### src/rtl/spimemio_target.sv
// rtl/spimemio_target.sv - SPI flash responder serving read commands from a byte-wide memory port
// Optional dual-output read (0x3B) is enabled by defining SPIMEMIO_TARGET_DUAL_EN.
module spimemio_target #(
    parameter int ADDR_W      = 16,
    parameter int SYNC_STAGES = 2
) (
    input  logic              clk,
    input  logic              resetn,
    input  logic              flash_csb,
    input  logic              flash_clk,
    input  logic              flash_io0_di,
    output logic              flash_io0_do,
    output logic              flash_io0_oe,
    output logic              flash_io1_do,
    output logic              flash_io1_oe,
    output logic              mem_valid,
    input  logic              mem_ready,
    output logic [ADDR_W-1:0] mem_addr,
    input  logic [7:0]        mem_rdata,
    output logic              underrun
);
    typedef enum logic [2:0] {IDLE, CMD, ADDR, DUMMY, DATA, IGNORE} state_t;

    logic [SYNC_STAGES-1:0] csb_sync_q, sclk_sync_q, mosi_sync_q;
    logic csb_prev_q, sclk_prev_q;
    logic csb_s, sclk_s, mosi_s;
    logic csb_rise, csb_fall, sclk_rise, sclk_fall;

    state_t            state_q, state_d;
    logic [4:0]        cnt_q, cnt_d;
    logic [ADDR_W-2:0] sh_in_q, sh_in_d;
    logic              dummy_q, dummy_d;
    logic [7:0]        shift_q, shift_d;
    logic [2:0]        fall_cnt_q, fall_cnt_d;
    logic [7:0]        hold_q, hold_d;
    logic              hold_full_q, hold_full_d;
    logic              mem_valid_q, mem_valid_d;
    logic [ADDR_W-1:0] mem_addr_q, mem_addr_d;
    logic              underrun_q, underrun_d;
    logic              io1_oe_q, io1_oe_d;
    logic              io0_oe_q, io0_oe_d;
    logic [7:0]        cmd_byte;
`ifdef SPIMEMIO_TARGET_DUAL_EN
    logic              dual_q, dual_d;
`endif

    assign csb_s     = csb_sync_q[SYNC_STAGES-1];
    assign sclk_s    = sclk_sync_q[SYNC_STAGES-1];
    assign mosi_s    = mosi_sync_q[SYNC_STAGES-1];
    assign csb_rise  = csb_s & ~csb_prev_q;
    assign csb_fall  = ~csb_s & csb_prev_q;
    assign sclk_rise = sclk_s & ~sclk_prev_q;
    assign sclk_fall = ~sclk_s & sclk_prev_q;

    always_ff @(posedge clk or negedge resetn) begin
        if (!resetn) begin
            csb_sync_q  <= '1;
            sclk_sync_q <= '0;
            mosi_sync_q <= '0;
            csb_prev_q  <= 1'b1;
            sclk_prev_q <= 1'b0;
            state_q     <= IDLE;
            cnt_q       <= '0;
            sh_in_q     <= '0;
            dummy_q     <= 1'b0;
            shift_q     <= '0;
            fall_cnt_q  <= '0;
            hold_q      <= '0;
            hold_full_q <= 1'b0;
            mem_valid_q <= 1'b0;
            mem_addr_q  <= '0;
            underrun_q  <= 1'b0;
            io1_oe_q    <= 1'b0;
            io0_oe_q    <= 1'b0;
`ifdef SPIMEMIO_TARGET_DUAL_EN
            dual_q      <= 1'b0;
`endif
        end else begin
            csb_sync_q  <= {csb_sync_q[SYNC_STAGES-2:0], flash_csb};
            sclk_sync_q <= {sclk_sync_q[SYNC_STAGES-2:0], flash_clk};
            mosi_sync_q <= {mosi_sync_q[SYNC_STAGES-2:0], flash_io0_di};
            csb_prev_q  <= csb_s;
            sclk_prev_q <= sclk_s;
            state_q     <= state_d;
            cnt_q       <= cnt_d;
            sh_in_q     <= sh_in_d;
            dummy_q     <= dummy_d;
            shift_q     <= shift_d;
            fall_cnt_q  <= fall_cnt_d;
            hold_q      <= hold_d;
            hold_full_q <= hold_full_d;
            mem_valid_q <= mem_valid_d;
            mem_addr_q  <= mem_addr_d;
            underrun_q  <= underrun_d;
            io1_oe_q    <= io1_oe_d;
            io0_oe_q    <= io0_oe_d;
`ifdef SPIMEMIO_TARGET_DUAL_EN
            dual_q      <= dual_d;
`endif
        end
    end

    always_comb begin
        state_d     = state_q;
        cnt_d       = cnt_q;
        sh_in_d     = sh_in_q;
        dummy_d     = dummy_q;
        shift_d     = shift_q;
        fall_cnt_d  = fall_cnt_q;
        hold_d      = hold_q;
        hold_full_d = hold_full_q;
        mem_valid_d = mem_valid_q;
        mem_addr_d  = mem_addr_q;
        underrun_d  = underrun_q;
        io1_oe_d    = io1_oe_q;
        io0_oe_d    = io0_oe_q;
        cmd_byte    = {sh_in_q[6:0], mosi_s};
`ifdef SPIMEMIO_TARGET_DUAL_EN
        dual_d      = dual_q;
`endif
        // A returning byte lands in the holding register regardless of the state machine.
        if (mem_valid_q && mem_ready) begin
            hold_d      = mem_rdata;
            hold_full_d = 1'b1;
            mem_valid_d = 1'b0;
        end
        if (csb_rise) begin
            state_d     = IDLE;
            io1_oe_d    = 1'b0;
            io0_oe_d    = 1'b0;
            mem_valid_d = 1'b0;
            hold_full_d = 1'b0;
            shift_d     = '0;
        end else begin
            unique case (state_q)
                IDLE: if (csb_fall) begin
                    state_d    = CMD;
                    cnt_d      = '0;
                    underrun_d = 1'b0;
                end
                CMD: if (sclk_rise) begin
                    sh_in_d = {sh_in_q[ADDR_W-3:0], mosi_s};
                    cnt_d   = cnt_q + 5'd1;
                    if (cnt_q == 5'd7) begin
                        cnt_d   = '0;
                        state_d = ADDR;
`ifdef SPIMEMIO_TARGET_DUAL_EN
                        dual_d  = 1'b0;
`endif
                        case (cmd_byte)
                            8'h03: dummy_d = 1'b0;
                            8'h0B: dummy_d = 1'b1;
`ifdef SPIMEMIO_TARGET_DUAL_EN
                            8'h3B: begin
                                dummy_d = 1'b1;
                                dual_d  = 1'b1;
                            end
`endif
                            default: state_d = IGNORE;
                        endcase
                    end
                end
                ADDR: if (sclk_rise) begin
                    sh_in_d = {sh_in_q[ADDR_W-3:0], mosi_s};
                    cnt_d   = cnt_q + 5'd1;
                    if (cnt_q == 5'd23) begin
                        cnt_d       = '0;
                        mem_addr_d  = {sh_in_q, mosi_s};
                        mem_valid_d = 1'b1;
                        fall_cnt_d  = '0;
                        state_d     = dummy_q ? DUMMY : DATA;
                    end
                end
                DUMMY: if (sclk_rise) begin
                    cnt_d = cnt_q + 5'd1;
                    if (cnt_q == 5'd7) state_d = DATA;
                end
                DATA: if (sclk_fall) begin
                    if (fall_cnt_q == 3'd0) begin
                        io1_oe_d = 1'b1;
`ifdef SPIMEMIO_TARGET_DUAL_EN
                        io0_oe_d   = dual_q;
                        fall_cnt_d = dual_q ? 3'd3 : 3'd7;
`else
                        fall_cnt_d = 3'd7;
`endif
                        // An empty holding register means memory missed its deadline.
                        if (hold_full_q) begin
                            shift_d     = hold_q;
                            hold_full_d = 1'b0;
                            mem_addr_d  = mem_addr_q + 1'b1;
                            mem_valid_d = 1'b1;
                        end else begin
                            shift_d    = 8'hFF;
                            underrun_d = 1'b1;
                        end
                    end else begin
                        fall_cnt_d = fall_cnt_q - 3'd1;
`ifdef SPIMEMIO_TARGET_DUAL_EN
                        shift_d = dual_q ? {shift_q[5:0], 2'b00} : {shift_q[6:0], 1'b0};
`else
                        shift_d = {shift_q[6:0], 1'b0};
`endif
                    end
                end
                IGNORE: ;
                default: state_d = IDLE;
            endcase
        end
    end

    assign flash_io1_do = shift_q[7];
    assign flash_io1_oe = io1_oe_q;
`ifdef SPIMEMIO_TARGET_DUAL_EN
    assign flash_io0_do = shift_q[6];
    assign flash_io0_oe = io0_oe_q;
`else
    assign flash_io0_do = 1'b0;
    assign flash_io0_oe = 1'b0;
`endif
    assign mem_valid = mem_valid_q;
    assign mem_addr  = mem_addr_q;
    assign underrun  = underrun_q;
endmodule

### config.mk
export PLATFORM = asap7
export DESIGN_NAME = spimemio_target
export DESIGN_NICKNAME = d
export VERILOG_FILES = /design/src/rtl/spimemio_target.sv
export SDC_FILE = /design/constraint.sdc
export NUM_CORES = 1
export LEC_CHECK = 0
export BUFFER_PORTS_ARGS = -buffer_cell BUFx2_ASAP7_75t_R
export CAP_MARGIN = 20
export CORE_UTILIZATION = 56
export CORNER = BC
export CTS_CLUSTER_SIZE = 25
export DETAILED_ROUTE_END_ITERATION = 12
export PLACE_DENSITY_LB_ADDON = 0.3
export SLEW_MARGIN = 40
export SYNTH_ARGS = -nofsm -noshare
export SYNTH_HDL_FRONTEND = slang
export SYNTH_SLANG_ARGS = --single-unit
### constraint.sdc
# times in ps, capacitances in fF
create_clock -name clk -period 360 [get_ports clk]
set_clock_uncertainty 5 [all_clocks]
set_input_delay 36 -clock clk [delete_from_list [all_inputs] [get_ports clk]]
set_output_delay 36 -clock clk [all_outputs]
set_load 0.5 [all_outputs]
# After elaboration in Yosys (flattened, before gate mapping)
# Cells that the tools add are included.
[op_classes]
n_bitwise = 9
n_addsub = 3
n_reduce_logical = 22
n_eq_ne = 26
n_mux = 58
[ops]
columns = ["cell", "n"]
rows = [
  ["16-bit 2-to-1 mux", 5],
  ["3-bit 2-to-1 mux", 14],
  ["8-bit 2-to-1 mux", 5],
  ["16-bit one-hot mux with 2 select lines", 1],
  ["5-bit 2-to-1 mux", 6],
  ["1-bit 2-to-1 mux", 21],
  ["3-bit != test, second input constant", 7],
  ["5-bit one-hot mux with 4 select lines", 1],
  ["2-bit != test, second input constant", 9],
  ["16-bit by 1-bit adder with 16-bit output, second input constant", 1],
  ["3-bit one-hot mux with 5 select lines", 1],
  ["6-bit AND reduction", 2],
  ["2-bit nonzero test", 6],
  ["5-bit AND reduction", 2],
  ["8-bit by 2-bit equality test with 1-bit output, second input constant", 1],
  ["8-bit by 4-bit equality test with 1-bit output, second input constant", 1],
  ["8-bit AND reduction", 1],
  ["7-bit AND reduction", 1],
  ["3-bit by 2-bit equality test with 1-bit output, second input constant", 2],
  ["3-bit equality test, second input constant", 2],
  ["3-bit zero test", 2],
  ["1-bit one-hot mux with 2 select lines", 3],
  ["3-bit one-hot mux with 2 select lines", 1],
  ["3-bit AND reduction", 2],
  ["12 further kinds", 21],
]
[word_totals]
out_inout_bits = 22
input_bits = 14
reg_bits = 71

# Depth between registers and ports, before layout
[logic_depth]
depth_word = 7
mapped_depth = 8
depth_no_buf = 5

# Worst setup path before layout
# No wires, ideal clock.
[synth_path]
path_type = "register to register"
from = "register sclk_sync_q[1]"
to = "register mem_addr_q[7] (netlist: mem_addr[7])"
path_stages_with_launch = 8
t_required_ps = 339.1
n_path_buf = 2
path_slack_ps = 144.6
setup_time_ps = 15.9
t_arrival_ps = 194.5
cell_sequence = "DFFASRHQNx1 > INVx4 > OA211x2 > BUFx6f > AO32x1 > BUFx2 > OA211x2 > OAI22x1"
[synth_via]
elab_chain_len = 4
elab_cells_between_ends = 6
classes_between = "eq/ne (2); bitwise (3); reduce/logical (1)"
[synth_rtl]
columns = ["element", "line_no", "source"]
rows = [
  ["start: declaration", "24", "logic [SYNC_STAGES-1:0] csb_sync_q, sclk_sync_q, mosi_sync_q;"],
  ["start signal: assignment", "80", "sclk_sync_q <= {sclk_sync_q[SYNC_STAGES-2:0], flash_clk};"],
  ["1-bit inverter", "53", "assign sclk_fall = ~sclk_s & sclk_prev_q;"],
  ["1-bit bitwise AND", "53", ""],
  ["2-bit != test (no line)", "n/a", ""],
  ["7-bit AND reduction (no line) *", "n/a", ""],
  ["end signal: assignment", "93", "mem_addr_q <= mem_addr_d;"],
  ["end: declaration", "38", "logic [ADDR_W-1:0] mem_addr_q, mem_addr_d;"],
]
# Every way passes the cells marked *; elsewhere a longest branch is shown, timed or not.
# A chain may end at the register's enable or synchronous reset.

# Worst setup path in the final report
[layout_path]
from = "register state_q[0]"
to = "register mem_addr_q[11] (netlist: mem_addr[11])"
[layout_via]
elab_chain_len = 3
elab_cells_between_ends = 10
classes_between = "eq/ne (7); mux (1); reduce/logical (2)"
[layout_rtl]
columns = ["element", "line_no", "source"]
rows = [
  ["start: declaration", "29", "state_t state_q, state_d;"],
  ["start signal: assignment", "84", "state_q <= state_d;"],
  ["3-bit equality test / 3-bit by 2-bit equality test with 1-bit output (equally long branches)", "135", "unique case (state_q)"],
  ["2-bit != test (no line) / 2-bit nonzero test (equally long branches)", "n/a", ""],
  ["7-bit AND reduction (no line)", "n/a", ""],
]
# Several ways; a longest one is shown, not always the timed one.

==> impl_metrics.json <==
{
  "r2r_end": "mem_addr[11]",
  "yosysUniqueCellTypes": 35,
  "worst_pin_slew_ps": 158,
  "crit_fanout": 23,
  "final_cell_mix": "71 x DFFASRHQNx1, 71 x TIEHIx1, 59 x BUFx2",
  "r2r_start": "state_q[0]",
  "cts_root_buf": "BUFx2",
  "fmax_mhz": 3260,
  "period_needed_ps": 306,
  "start_kind": "register",
  "worstRegToRegCells": 4,
  "crit_path_end": "mem_addr[11]",
  "finalMaxSlewViolations": 0,
  "syn_inst": 412,
  "place_inst": 567,
  "die_w_um": 12.2,
  "synth_seq_area_share_pct": 45.7,
  "placeableCoreArea_um2": 102,
  "num-nets-final": 533,
  "max-cap-violations": 0,
  "postRouteAntennaNets": 0,
  "instances_no_fill": 598,
  "hold_path_class": "in -> reg",
  "viasPerCell": 6.95,
  "wl_per_cell_um": 1.80,
  "cts_max_path_buffers": 2,
  "place.gp.congestion": 0.587,
  "cts_setup_buffers": 0,
  "finalSetupTns_ps": 0,
  "drtPass1Iterations": 4,
  "finalSetupViolations": 0,
  "crit_required_ps": 389,
  "finalCritPeriodShare_pct": 85.1,
  "die_area_um2": 150,
  "drc": 0,
  "worst-endpoint-arrival_ps": 336,
  "powerDensity_nw_per_um2": 17300,
  "critPathKind": "reg -> reg",
  "dr.first_iter.drc_count": 158,
  "vdd_ir_drop_max_mv": 4.82,
  "wirelength_mm": 1.08,
  "rows": 37,
  "r2r_setup_slack_ps": 54,
  "routed-via-count": 4154,
  "cts_buffers": 9,
  "cts_tree": "built",
  "status": "finished clean",
  "report.final.hold_viol_count": 0,
  "first_global_vias": 3851,
  "end_kind": "register",
  "track_usage_pct": 9.11,
  "rsz0062_at_grt": "false",
  "power_w": 0.00117,
  "whs_ps": 3.51,
  "clk_pin_slew_ps": 26,
  "portBuffers": 33,
  "clk_latency_ps": 47,
  "grt_max_degree": 48,
  "synth_top_area_share_pct": 45.7,
  "diodes": 0,
  "slew_headroom_pct": 50.6,
  "crit_path_start": "state_q[0]",
  "n_fill_cell": 529,
  "syn_area_um2": 58.8,
  "postLayoutCoreUtil_pct": 66.1,
  "overflow": 0,
  "io_pins": 36,
  "cellLeakagePower_nw": 31.9,
  "die_height_um": 12.2,
  "syn2layout_area_growth_pct": 14.6,
  "synth_area_leaders": "DFFASRHQNx1 46%, OA21x2 4.7%, NAND2x1 4.5%, AND3x1 3.9%, AO21x1 3.9%",
  "ys_seq_elements": 71,
  "htreeDepth": 3,
  "start_util_pct": 57.7,
  "yosysWarningCount": 1,
  "grt_first_pass_wirelength_mm": 1.79,
  "clkSinkCount": 71,
  "drive_gt1_share_pct": 28.8,
  "synth_area_per_cell_um2": 0.143,
  "yosys.area.top_type": "DFFASRHQNx1",
  "hpwl_um": 748
}
-- power breakdown --
| group | internal (W) | total, W | switching (W) |
|---|---|---|---|
| logic | 0.000236 | 0.000484 | 0.000248 |
| registers | 0.000368 | 0.000477 | 0.000108 |
| clock network | 0.000104 | 0.000209 | 0.000104 |
-- metal layers --
metal  routed length [um]  track usage [%]  vias to the layer above
M4                    115             2.65                       38
M6                      0                0                        0
M7                      0                0                        -
M1                      -                -                     1571
M3                    545             18.3                      275
M5                     32             2.63                        0
M2                    385             21.2                     2270
-- final cells by class --
type | instances | area (um^2) | share of cell area, %
tap | 74 | 2.16 | 3.20
sequential | 71 | 26.9 | 39.9
timing repair buffer | 53 | 3.94 | 5.84
multi-input combinational | 260 | 27.2 | 40.4
clock inverter | 1 | 0.0875 | 0.130
inverter | 51 | 2.29 | 3.39
clock buffer | 15 | 1.62 | 2.40
tie | 73 | 3.19 | 4.74
-- synthesized netlist by cell type --
cell type    number
DFFASRHQNx1      71
INVx1            49
NAND2x1          30
OA21x2           27
AND3x1           26
AO21x1           26
BUFx2            22
AND2x2           20
OA211x2          19
AOI21x1          18
OR3x1            15
NOR2x1           12
OAI22x1          11
OAI21x1          10
OA22x2            7
OR4x1             7
AND4x1            6
AND5x1            5
NAND3x1           4
NOR3x1            4
BUFx3             3
BUFx6f            3
OR5x1             3
AO31x2            2
AOI22x1           2
AO32x1            1
AO32x2            1
INVx2             1
INVx4             1
NAND2x2           1
OA33x2            1
OR2x2             1
TIEHIx1           1
TIELOx1           1
XOR2x2            1
-- worst max-delay path: stages, from the launching register on --
cell and delay (ps):
DFFASRHQNx1 78, AND5x1 47, AO32x2 58, NAND2x1 67, OA22x2 33
-- state kept, by name (all words and copies together) (netlist names), 2 cells and up --
| register | cells |
|---|---|
| fall_cnt_q | 3 |
| state_q | 3 |
| csb_sync_q | 2 |
| cnt_q | 5 |
| mem_addr | 16 |
| hold_q | 8 |
| sclk_sync_q | 2 |
| sh_in_q | 15 |
| mosi_sync_q | 2 |
| shift_q | 8 |
-- timing repair --
action                                  CTS  global route
hold buffers                             14             1
endpoints found under the hold margin    11             1
endpoints found under the setup margin    0             0
gates resized for setup                   0             0
-- metrics by stage --
step                worst slack, ps  cell area (um^2)
finish                         53.6              67.4
global route                   48.3              67.4
detailed placement             62.1              64.6
CTS                            59.9              67.4
global placement               70.1              64.6
floorplan                       145              61.9
-- worst min path at each step --
stage                                end  depth (start not counted)     startpoint  slack (ps)
final                     mosi_sync_q[0]                          3   flash_io0_di           4
after global routing      mosi_sync_q[0]                          3   flash_io0_di        0.03
after CTS                 sclk_sync_q[0]                          3      flash_clk           3
after detailed placement   csb_sync_q[1]                          1  csb_sync_q[0]          27
after global placement     csb_sync_q[1]                          1  csb_sync_q[0]          26
after floorplan               csb_prev_q                          0         resetn           5
-- logic make-up after synthesis --
family / synth area share (%)
and+or+nand+nor: 21.7
AOI/OAI and AO/OA: 24.3
buffers and inverters: 7.81
DFF: 45.7
other: 0.149
xor gates and xnor gates: 0.273
(Power assumes the default switching activity.)
